--- config.mk ---
export PLATFORM = ihp-sg13g2
export DESIGN_NAME = encoder_gate_ctrl
export DESIGN_NICKNAME = d
export VERILOG_FILES = /design/src/rtl/encoder_gate_ctrl.sv
export SDC_FILE = /design/constraint.sdc
export NUM_CORES = 1
export LEC_CHECK = 0
export BUFFER_PORTS_ARGS = -buffer_cell sg13g2_buf_2
export CORE_UTILIZATION = 55
export DETAILED_ROUTE_END_ITERATION = 10
export PLACE_DENSITY = 0.77
export SYNTH_ARGS = -nofsm -noshare
export SYNTH_HDL_FRONTEND = slang
export SYNTH_SLANG_ARGS = --single-unit
--- constraint.sdc ---
create_clock -name CLK -period 2.6 [get_ports CLK]
set_input_delay 0.13 -clock CLK [delete_from_list [all_inputs] [get_ports CLK]]
set_output_delay 0.13 -clock CLK [all_outputs]
set_load 0.02 [all_outputs]
--- src/rtl/encoder_gate_ctrl.sv ---
// encoder_gate_ctrl: gated tick counter for a single-line incremental encoder.
// The raw tick line passes through a 2-flop synchronizer. Rising edges are
// counted over back-to-back windows of GATE_CYCLES cycles. Each window count
// is scaled to RPM, saturated to 11 bits and published with a 1-cycle strobe.
// The block also flags a stall when no edge arrives for STALL_CYCLES cycles.
module encoder_gate_ctrl #(
  parameter int unsigned GATE_CYCLES  = 3_000_000,
  parameter int unsigned RPM_PER_EDGE = 1,
  parameter int unsigned EDGE_W       = 16,
  parameter int unsigned STALL_CYCLES = 6_000_000
) (
  input  logic        CLK,
  input  logic        RST,
  input  logic        enable,
  input  logic        ticks,
  output logic [10:0] rpm,
  output logic        rpm_valid,
  output logic        overflow,
  output logic        stalled
);

  localparam int GATE_W  = $clog2(GATE_CYCLES);
  localparam int STALL_W = $clog2(STALL_CYCLES + 1);
  localparam int MUL_W   = $clog2(RPM_PER_EDGE + 1);
  localparam int PROD_W  = EDGE_W + MUL_W;
  // Give the product at least 11 bits so the rpm slice is always legal.
  localparam int EXT_W   = (PROD_W > 11) ? PROD_W : 11;

  localparam logic [GATE_W-1:0]  GATE_LAST = GATE_W'(GATE_CYCLES - 1);
  localparam logic [EDGE_W-1:0]  EDGE_MAX  = '1;
  localparam logic [STALL_W-1:0] STALL_LIM = STALL_W'(STALL_CYCLES);
  localparam logic [EXT_W-1:0]   RPM_SAT   = EXT_W'(2047);
  localparam logic [EXT_W-1:0]   SCALE     = EXT_W'(RPM_PER_EDGE);

  typedef enum logic [1:0] {S_IDLE, S_PRIME, S_COUNT} state_t;

  state_t             r_state;
  logic               r_prime;
  logic [GATE_W-1:0]  r_gate;
  logic [EDGE_W-1:0]  r_edge;
  logic [STALL_W-1:0] r_stall;
  logic               r_s1, r_s2, r_s2_d;

  logic               w_rise;
  logic [EDGE_W-1:0]  w_edge_next;
  logic [EXT_W-1:0]   w_prod;
  logic               w_ovf;
  logic [STALL_W-1:0] w_stall_inc;

  assign w_rise      = r_s2 & ~r_s2_d;
  // The edge count includes an edge detected in the current cycle. This
  // matters on the last gate cycle, where the count is published directly.
  assign w_edge_next = (w_rise && (r_edge != EDGE_MAX)) ? r_edge + 1'b1 : r_edge;
  assign w_prod      = EXT_W'(w_edge_next) * SCALE;
  assign w_ovf       = (w_prod > RPM_SAT);
  assign w_stall_inc = (r_stall == STALL_LIM) ? r_stall : r_stall + 1'b1;

  // Two-flop synchronizer plus a delayed copy for rising-edge detection.
  always_ff @(posedge CLK) begin
    if (RST) begin
      r_s1   <= 1'b0;
      r_s2   <= 1'b0;
      r_s2_d <= 1'b0;
    end else begin
      r_s1   <= ticks;
      r_s2   <= r_s1;
      r_s2_d <= r_s2;
    end
  end

  // Window sequencer: idle / prime the synchronizer / count, plus publish and stall.
  always_ff @(posedge CLK) begin
    if (RST) begin
      r_state   <= S_IDLE;
      r_prime   <= 1'b0;
      r_gate    <= '0;
      r_edge    <= '0;
      r_stall   <= '0;
      rpm       <= '0;
      rpm_valid <= 1'b0;
      overflow  <= 1'b0;
      stalled   <= 1'b0;
    end else begin
      rpm_valid <= 1'b0;
      case (r_state)
        S_IDLE: begin
          r_gate  <= '0;
          r_edge  <= '0;
          r_stall <= '0;
          r_prime <= 1'b0;
          stalled <= 1'b0;
          if (enable) r_state <= S_PRIME;
        end
        S_PRIME: begin
          // Two cycles so stale synchronizer contents never count as an edge.
          if (!enable) begin
            r_state <= S_IDLE;
            r_prime <= 1'b0;
          end else if (r_prime) begin
            r_state <= S_COUNT;
            r_prime <= 1'b0;
          end else begin
            r_prime <= 1'b1;
          end
        end
        S_COUNT: begin
          if (r_gate == GATE_LAST) begin
            rpm       <= w_ovf ? 11'd2047 : w_prod[10:0];
            overflow  <= w_ovf;
            rpm_valid <= 1'b1;
            r_gate    <= '0;
            r_edge    <= '0;
          end else begin
            r_gate <= r_gate + 1'b1;
            r_edge <= w_edge_next;
          end
          // r_stall holds the number of COUNT cycles since the last detect,
          // so the cycle after a detect reads 1.
          if (w_rise) begin
            r_stall <= STALL_W'(1);
            stalled <= 1'b0;
          end else begin
            r_stall <= w_stall_inc;
            stalled <= (w_stall_inc == STALL_LIM);
          end
          // Dropping enable discards the partial window. A window ending in
          // this same cycle has already been published above.
          if (!enable) begin
            r_state <= S_IDLE;
            r_gate  <= '0;
            r_edge  <= '0;
            r_stall <= '0;
            stalled <= 1'b0;
          end
        end
        default: r_state <= S_IDLE;
      endcase
    end
  end

endmodule
==> flow_metrics.py, run 1 <==
metrics = {
    "synth": {
        "yosysMostFrequentCell": "dfrbpq_1",
        "synth-seq-cells": 81,
        "synth_top_cell_by_area": "dfrbpq_1",
        "synth.distinct_cells": 36,
        "synth.top_cell.area_share": 0.457,
        "yosys-top-cells-area": "dfrbpq_1, o21ai_1, a21oi_1, nor2_1, nand4_1",
        "ys_seq_area_frac": 0.457,
        "syn_avg_cell_area_um2": 15.5,
        "syn-cell-area_um2": 8680,
        "synth_common_cells": "dfrbpq_1, o21ai_1, nor2_1",
        "syn_inst": 560,
        "synthFlopType": "dfrbpq_1",
        "yosysWarningCount": 1,
    },
    "routing": {
        "wl_metal2_um": 7580,
        "routed_via_density": 6.31,
        "wl_metal4_um": 673,
        "wl_metal3_um": 6400,
        "wirelength_um": 14700,
        "drt_pass1_iterations": 4,
        "wl_per_cell_um": 22.1,
        "ant_nets": 0,
        "vias": 4182,
        "drc_errors": 0,
        "drtIter0Drc": 360,
    },
    "sta": {
        "setup_ws_ns": 0.878,
        "post-route-period-util": 0.662,
        "drv_fanout": 1,
        "rsz0062_at_grt": "false",
        "fin_skew_ns": 0.00487,
        "max_slew_margin": 0.839,
        "fmax_mhz": 581,
        "setup_violations": 0,
        "holdWs_ns": 0.147,
        "post-route-min-period_ns": 1.72,
        "hold_violations": 0,
        "tightest_slew_ns": 0.404,
        "slew_viol_final": 0,
        "setup-tns-final_ns": 0,
    },
    "outcome": {
        "status": "finished, violations left",
        "violations": "max-fanout violations",
    },
    "pwr": {
        "peakVddDrop_mv": 4.55,
        "p_per_area_nw_per_um2": 270,
        "power.total_mw": 2.58,
        "leakage_nw": 388,
    },
    "grt": {
        "grt_pass1_vias": 4070,
        "grt_max_degree": 17,
        "antenna_found_initial": 0,
        "grt_pass1_wl_um": 24500,
        "grt_usage": 0.0791,
        "grt_overflow_total": 0,
    },
    "finish": {
        "nNetsFinal": 654,
        "antenna_cells": 0,
        "area_growth_pct": 9.97,
        "fillers": 780,
        "drive_above_1_share": 0.0679,
        "multi_input_area_um2": 4020,
        "register_area_um2": 3970,
        "fin_area_um2": 9550,
    },
    "setup_path": {
        "cp_max_fo": 8,
        "path_class": "flop to flop",
        "cp-end-kind": "flop",
        "slowest_delay_ns": 0.40,
        "critPathTopFamily": "simple AND/OR/NAND/NOR gates",
        "path_cells": "nand4_1, nor4_1, nand4_1, nor3_2, buf_1, a21oi_1",
        "critPathArrivalTime_ns": 1.93,
        "critPathSlowestCell": "nand4_1",
        "worst_setup_path_start_kind": "flop",
        "worstPathRequired_ns": 2.81,
        "crit_path_frequent_cell": "nand4_1",
        "cp_num_buf_inv": 1,
    },
    "job": {
        "maxCapViolCount": 0,
    },
    "cts": {
        "postCtsHoldBufs": 2,
        "cts_setup_buffers": 0,
        "insertion_delay_ns": 0.34,
        "cts_buffer_depth": 2,
        "clock_sinks": 81,
        "numCtsBuffers": 17,
        "clk_pin_slew_worst_paths_ns": 0.04,
        "cts_root_buf": "buf_4",
        "ctsResizeCount": 0,
        "cts_tree": "built",
        "htreeDepth": 4,
    },
    "placed_design": {
        "gp_congestion": 0.471,
        "placed_cell_area_um2": 9040,
        "place_ws_ns": 0.977,
        "dpl.hpwl_um": 10900,
        "port-buffer-count": 17,
    },
    "floorplan": {
        "die_w_um": 161,
        "die_area_um2": 25800,
        "io_pins": 18,
        "num_tap_cells": 0,
        "core_um2": 15200,
        "initial_core_util": 0.573,
        "rows": 32,
        "die_h_um": 161,
    },
    "worst_hold_path": {
        "hold_class": "input pin to flop",
    },
}
final cells by class:
class                   count  share of cell area
clock inverters            15             0.00855
flip-flops and latches     81               0.416
tie cells                  81              0.0616
repair buffers             44              0.0386
multi-input cells         402               0.422
inverters                  23              0.0131
clock buffers              17              0.0410
kinds of logic (layout without fill, tap and decap cells):
family	after synthesis	count (layout)	synth area share
AO/OA/AOI/OAI	130	130	0.149
XOR/XNOR	14	14	0.0234
buffers and inverters	76	99	0.0786
flip-flops	81	81	0.457
multiplexers	8	8	0.0167
other	1	81	0.000836
AND/OR/NAND/NOR	250	250	0.274
worst min-delay path: stages:
cell	delay, ns
buf_2	0.09
nor3_1	0.10
nand3_1	0.07
o21ai_1	0.05
stage by stage:
step	utilization	cells
after floorplan	-	640
after global placement	0.597	629
after detailed placement	0.597	629
final	0.630	663
after global routing	0.630	663
after CTS	0.630	663
final timing paths:
| kind | startpoint | endpoint | slack, ns | cells past startpoint |
|---|---|---|---|---|
| worst max-delay path | r_gate[9] | rpm[0] | 0.88 | 6 |
| worst min-delay path | RST | r_stall[16] | 0.15 | 4 |
| worst max register to register | r_gate[9] | rpm[0] | 0.88 | 6 |
| worst min register to register | r_s1 | r_s2 | 0.26 | 1 |
where the power goes:
group	switching (mW)	internal [mW]	total, mW
logic	0.0410	0.0141	0.0552
registers	0.00235	1.69	1.69
clock network	0.350	0.481	0.831
cell usage in the layout (no fill, tap or decap), types with 3 or more instances in the layout:
cell       n
nor4_2     5
a22oi_1   11
buf_2     17
nor3_1    25
a21o_1    21
nand2b_1  10
nand4_1   29
xnor2_1    9
mux2_1     8
tiehi     81
nor4_1    11
nand2_1   33
and4_1     5
nor2_1    49
or2_1      3
buf_8     16
or3_1      6
dfrbpq_1  81
nand3_1   32
nor2b_1    9
and2_1    16
and3_1     5
xor2_1     5
nand3b_1   6
or4_1      3
inv_1     38
buf_1     25
a21oi_1   44
o21ai_1   50
sequential cells by signal (all words and copies together), names as in the netlist:
register	cells
r_prime	1
r_edge	16
r_state	2
r_stall	23
overflow	1
r_s1	1
r_s2	1
r_s2_d	1
rpm	11
r_gate	22
stalled	1
rpm_valid	1
layer usage:
| metal | share of wire | global-route usage | up-vias |
|---|---|---|---|
| Metal1 | - | - | 2140 |
| Metal2 | 0.52 | 0.204 | 1888 |
| Metal3 | 0.44 | 0.122 | 152 |
| Metal4 | 0.046 | 0 | 2 |
| Metal5 | 0.00089 | 0 | - |
Power figures use the tool's default switching activity.
==> run 2: changes to the inputs <==
- ABC_AREA: unset -> 1
- PLACE_DENSITY: 0.77 -> 0.78
- clock period: 2.6 -> 1.6 ns (I/O delays scaled with it)
==> run 2 against run 1 <==
  * The flow finishes with violations (max-fanout violations, negative setup slack)
  * First-iteration DRC count down 22%
  * Synthesized cell count up 0.71%
  * Core utilization increased by 11 points
  * Critical path depth rose by 13
  * Die area down 6.1%
  * Combinational power rose by 61%
  * Sequential power grew 63%
  * Critical endpoint is now r_gate[12]
==> flow_metrics.py, run 2 <==
metrics = {
    "outcome": {
        "status": "finished, violations left",
        "violations": "max-fanout violations, negative setup slack",
    },
    "sta": {
        "tightest_slew_ns": 0.277,
        "max_slew_margin": 0.890,
        "drv_fanout": 1,
        "rsz0062_at_grt": "true",
        "hold_violations": 0,
        "setup_ws_ns": -0.125,
        "fmax_mhz": 580,
        "post-route-min-period_ns": 1.72,
        "holdWs_ns": 0.269,
        "setup_violations": 11,
        "post-route-period-util": 1.08,
        "fin_skew_ns": 0.00486,
        "slew_viol_final": 0,
    },
    "floorplan": {
        "die_w_um": 156,
        "core_um2": 14100,
        "rows": 31,
        "die_h_um": 156,
        "io_pins": 18,
        "initial_core_util": 0.569,
        "num_tap_cells": 0,
        "die_area_um2": 24200,
    },
    "setup_path": {
        "slowest_delay_ns": 0.18,
        "path_class": "flop to flop",
        "r2r_end": "r_gate[12]",
        "cp-startpoint": "r_gate[0]",
        "worstPathRequired_ns": 1.81,
        "crit_path_frequent_cell": "buf_1",
        "cp-end-kind": "flop",
        "worst_setup_path_start_kind": "flop",
        "crit_path_end": "r_gate[12]",
        "ff2ff_path_depth": 19,
        "cp_num_buf_inv": 12,
        "path_cells": "nand2_1, inv_1, nand2_2, nor3_2, nand4_1, buf_2, buf_1, buf_1, buf_1, buf_1, buf_1, buf_1, buf_1, buf_1, buf_1, buf_2, a21oi_2, o21ai_1, a21oi_1",
        "cp.depth": 19,
        "cp_max_fo": 2,
        "rr_startpoint": "r_gate[0]",
        "critPathTopFamily": "buffers and inverters",
        "critPathSlowestCell": "dfrbpq_1",
        "rrSetupSlack_ns": -0.12,
        "critPathArrivalTime_ns": 1.93,
    },
    "cts": {
        "numCtsBuffers": 17,
        "cts_root_buf": "buf_4",
        "cts_buffer_depth": 2,
        "clock_sinks": 81,
        "cts_tree": "built",
        "htreeDepth": 4,
        "clk_pin_slew_worst_paths_ns": 0.04,
        "insertion_delay_ns": 0.34,
    },
    "finish": {
        "largest_reg_flops": 23,
        "nNetsFinal": 800,
        "largest-register": "r_stall",
        "antenna_cells": 0,
        "area_growth_pct": 29.6,
        "drive_above_1_share": 0.168,
        "instances_no_fill": 809,
        "layout_common_cells": "buf_1, nand2_1, tiehi",
        "reg_top3": "r_stall (23), r_gate (22), r_edge (16)",
        "fillers": 603,
        "final_common_cell": "buf_1",
    },
    "synth": {
        "synth-seq-cells": 81,
        "yosysMostFrequentCell": "nand2_1",
        "synth_top_cell_by_area": "dfrbpq_1",
        "ys_seq_area_frac": 0.496,
        "syn_avg_cell_area_um2": 14.2,
        "yosys-top-cells-area": "dfrbpq_1, nand2_1, a21oi_1, nor2_1, inv_1",
        "synth.distinct_cells": 26,
        "synthFlopType": "dfrbpq_1",
        "syn_inst": 564,
        "synth_common_cells": "nand2_1, dfrbpq_1, nor2_1",
        "syn-cell-area_um2": 8010,
        "yosysWarningCount": 1,
        "synth.top_cell.area_share": 0.496,
    },
    "grt": {
        "grt_pass1_vias": 4167,
        "grt_overflow_total": 0,
        "grt_max_degree": 17,
        "grt_usage": 0.0861,
        "grt_pass1_wl_um": 24600,
        "antenna_found_initial": 0,
    },
    "routing": {
        "wl_per_cell_um": 18.7,
        "drc_errors": 0,
        "vias": 4456,
        "drt_pass1_iterations": 4,
        "ant_nets": 0,
        "drtIter0Drc": 280,
        "wirelength_um": 15100,
        "routed_via_density": 5.51,
    },
    "pwr": {
        "switchingPower_mw": 0.641,
        "p_per_area_nw_per_um2": 403,
        "intPower_mw": 3.55,
        "swShare": 0.153,
        "comb_power_share": 0.021,
        "p_seq_frac": 0.656,
        "power_frac_clock": 0.323,
        "leakage_nw": 290,
        "peakVddDrop_mv": 5.38,
    },
    "placed_design": {
        "port-buffer-count": 17,
        "gp_congestion": 0.469,
        "dp_cells": 712,
        "dpl.hpwl_um": 10100,
    },
    "worst_hold_path": {
        "hold_class": "flop to flop",
    },
    "job": {
        "maxCapViolCount": 0,
    },
}
==> run 2: timing repair <==
action / in CTS / in global routing
pin swaps: 13 / 37
gates resized for setup: 23 / 61
hold buffers: 3 / 0
setup buffers: 45 / 33
endpoints found under the setup margin: 16 / 43
hold endpoints to repair: 8 / 0
==> run 2: worst register-to-register path, delay by kind of cell, from the launching register on <==
kind,cells,stage delay [ns]
AND/OR/NAND/NOR,4,0.34
buffers and inverters,12,0.84
flip-flops,1,0.18
AO/OA/AOI/OAI,3,0.22
==> run 2: cell type report <==
class | count | area, µm² | share of cell area
clock buffers | 17 | 392 | 0.0378
tie cells | 81 | 588 | 0.0566
inverters | 61 | 361 | 0.0348
flip-flops and latches | 81 | 3990 | 0.384
multi-input cells | 400 | 3730 | 0.360
repair buffers | 154 | 1240 | 0.119
clock inverters | 15 | 81.6 | 0.00787
==> run 2: routing by layer <==
| layer | up-vias | global-route usage | wire length [µm] | share of wire |
|---|---|---|---|---|
| Metal3 | 182 | 0.120 | 5740 | 0.38 |
| Metal2 | 1983 | 0.235 | 8370 | 0.55 |
| Metal5 | - | 0 | 5 | 0.00033 |
| Metal4 | 2 | 0.00264 | 1010 | 0.067 |
| Metal1 | 2289 | - | - | - |
==> run 2: cell families (layout without fill, tap and decap cells) <==
| logic type | count (synthesis) | in the layout | synth area share |
|---|---|---|---|
| AO/OA/AOI/OAI | 96 | 96 | 0.112 |
| flip-flops | 81 | 81 | 0.496 |
| buffers and inverters | 82 | 247 | 0.0646 |
| AND/OR/NAND/NOR | 283 | 283 | 0.289 |
| other | 1 | 81 | 0.000906 |
| XOR/XNOR | 21 | 21 | 0.0381 |
==> run 2: power by group through the flow <==
stage / Clock (mW) / Combinational (mW) / Sequential [mW]
finish: 1.35 / 0.0891 / 2.75
global route: 1.46 / 0.101 / 2.74
floorplan: 0 / 0.0556 / 2.77
detailed placement: 0 / 0.0777 / 2.77
global placement: 0 / 0.0768 / 2.77
CTS: 1.37 / 0.0830 / 2.74
==> run 2: how the worst min path moves through the flow <==
stage	from	depth (start not counted)	endpoint
global placement	ticks	2	r_s1
detailed placement	ticks	2	r_s1
finish	r_s2	2	r_s2_d
global route	ticks	3	r_s1
floorplan	ticks	1	r_s1
CTS	ticks	3	r_s1
==> run 2: per-stage QoR <==
step                      TNS (ns)  area [µm²]  power (mW)  setup slack (ns)  utilization
after floorplan             -0.309        8600        2.83            -0.108            -
after global placement    -0.00109        9100        2.85          -0.00109        0.647
after detailed placement     -1.01        9100        2.85           -0.0990        0.647
after CTS                  -0.0559       10000        4.20           -0.0229        0.713
after global routing         -3.81       10400        4.31            -0.279        0.738
final                       -0.611       10400        4.19            -0.125        0.738
==> run 3: changes to the inputs <==
- CORE_ASPECT_RATIO: unset -> 1.1
- PLACE_DENSITY: 0.78 -> unset
- PLACE_DENSITY_LB_ADDON: unset -> 0.05
==> run 3 against run 2 <==
  * The run still ends with max-fanout violations, negative setup slack unresolved
  * Sequential share of layout area fell by 0.17 points
  * Die area about the same
  * Non-clock buffer count is 14 higher
  * Critical path type unchanged
  * Highest routed layer is now Metal4
==> flow_metrics.py, run 3 (synthesis results as in run 2) <==
metrics = {
    "setup_path": {
        "path_cells": "nand2_2, buf_1, buf_1, buf_1, buf_1, buf_1, buf_1, buf_1, buf_1, buf_1, buf_1, buf_1, buf_1, buf_1, buf_1, buf_1, buf_1, buf_1, buf_1, buf_1, a22oi_1, nor2_1",
        "worstPathRequired_ns": 1.81,
        "cp-end-kind": "flop",
        "slowest_delay_ns": 0.19,
        "critPathSlowestCell": "dfrbpq_1",
        "crit_path_frequent_cell": "buf_1",
        "cp_max_fo": 2,
        "path_class": "flop to flop",
        "worst_setup_path_start_kind": "flop",
        "critPathArrivalTime_ns": 1.99,
    },
    "sta": {
        "post-route-period-util": 1.11,
        "drv_fanout": 1,
        "tightest_slew_ns": 0.241,
        "setup_ws_ns": -0.180,
        "setup-tns-final_ns": -0.476,
        "rsz0062_at_grt": "true",
        "fin_skew_ns": 0.00437,
        "slew_viol_final": 0,
        "max_slew_margin": 0.904,
        "hold_violations": 0,
        "fmax_mhz": 562,
        "setup_violations": 7,
        "post-route-min-period_ns": 1.78,
    },
    "grt": {
        "grt_usage": 0.0859,
        "antenna_found_initial": 0,
        "grt_max_degree": 17,
        "grt_pass1_vias": 4284,
        "grt_overflow_total": 0,
        "grt_pass1_wl_um": 24500,
    },
    "routing": {
        "wirelength_um": 15300,
        "drc_errors": 0,
        "wl_metal2_um": 8690,
        "drtIter0Drc": 255,
        "wl_metal4_um": 928,
        "wl_metal3_um": 5670,
        "vias": 4363,
        "routed_via_density": 5.30,
        "drt_pass1_iterations": 4,
        "ant_nets": 0,
        "wl_per_cell_um": 18.6,
    },
    "finish": {
        "largest-register": "r_stall",
        "layout_common_cells": "buf_1, nand2_1, tiehi",
        "drive_above_1_share": 0.143,
        "antenna_cells": 0,
        "largest_reg_flops": 23,
        "multi_input_area_um2": 3710,
        "fillers": 708,
        "register_area_um2": 3990,
        "final_common_cell": "buf_1",
        "nNetsFinal": 814,
        "area_growth_pct": 30.1,
        "reg_top3": "r_stall (23), r_gate (22), r_edge (16)",
    },
    "floorplan": {
        "die_h_um": 162,
        "initial_core_util": 0.560,
        "num_tap_cells": 0,
        "core_um2": 14300,
        "die_w_um": 150,
        "io_pins": 18,
        "die_area_um2": 24200,
        "rows": 33,
    },
    "placed_design": {
        "place_ws_ns": -0.0977,
        "dpl.hpwl_um": 10800,
        "gp_congestion": 0.459,
        "port-buffer-count": 17,
    },
    "pwr": {
        "peakVddDrop_mv": 5.28,
        "power.total_mw": 4.18,
        "p_per_area_nw_per_um2": 401,
        "leakage_nw": 286,
    },
    "cts": {
        "numCtsBuffers": 17,
        "cts_tree": "built",
        "insertion_delay_ns": 0.33,
        "htreeDepth": 4,
        "cts_root_buf": "buf_4",
        "cts_buffer_depth": 2,
        "clock_sinks": 81,
        "clk_pin_slew_worst_paths_ns": 0.04,
    },
    "outcome": {
        "violations": "max-fanout violations, negative setup slack",
        "status": "finished, violations left",
    },
    "worst_hold_path": {
        "hold_class": "flop to flop",
    },
    "job": {
        "maxCapViolCount": 0,
    },
}
==> run 3: changes by cell type in the layout (fill, tap and decap cells not counted), moves of 3 or more <==
cell / delta
buf_2: -7
a21oi_2: -3
inv_1: +5
inv_2: -4
buf_1: +22
a21oi_1: +3
nor3_2: -4
nor3_1: +4
==> run 3: area by class of cell <==
| cell class | instances | area share |
|---|---|---|
| sequential | 81 | 0.383 |
| inverter | 61 | 0.0334 |
| tie | 81 | 0.0564 |
| clock inverter | 15 | 0.00784 |
| clock buffer | 17 | 0.0376 |
| multi-input combinational | 400 | 0.356 |
| timing repair buffer | 168 | 0.126 |
==> run 3: routing by layer <==
layer	up-vias	track usage	share of wire
Metal3	128	0.123	0.37
Metal5	-	0	0
Metal4	0	0.00554	0.061
Metal2	1920	0.226	0.57
Metal1	2315	-	-
==> run 3: what timing repair did <==
item | in CTS | in global routing
pin swaps | 10 | 24
setup endpoints to repair | 13 | 37
hold endpoints to repair | 4 | 0
gates resized for setup | 16 | 48
hold buffers | 3 | 0
setup buffers | 21 | 44
==> run 3: worst max-delay path: cells and delay by family, from the launching register on <==
kind / cells / cell delay, ns
AOI/OAI and AO/OA: 1 / 0.09
buffers and inverters: 19 / 1.24
DFF: 1 / 0.19
and+or+nand+nor: 2 / 0.13
==> run 3: stage by stage <==
stage,utilization,instances,area (µm²),hold slack [ns]
2_1_floorplan,-,644,8600,0.170
3_3_place_gp,0.646,732,9250,0.241
3_5_place_dp,0.646,732,9250,0.236
4_1_cts,0.697,787,9980,0.263
5_1_grt,0.728,823,10400,0.257
6_report,0.728,823,10400,0.267
==> run 3: path summary, 6_finish.rpt <==
check	slack, ns	from	cells past startpoint	endpoint
worst max-delay path	-0.18	r_gate[0]	22	r_gate[1]
worst min-delay path	0.27	r_s1	1	r_s2
worst max register to register	-0.18	r_gate[0]	22	r_gate[1]
worst min register to register	0.27	r_s1	1	r_s2
==> run 3: power by group <==
| group | switching [mW] | internal (mW) |
|---|---|---|
| registers | 0.00192 | 2.74 |
| logic | 0.0689 | 0.0199 |
| clock network | 0.565 | 0.781 |
| total | 0.636 | 3.54 |
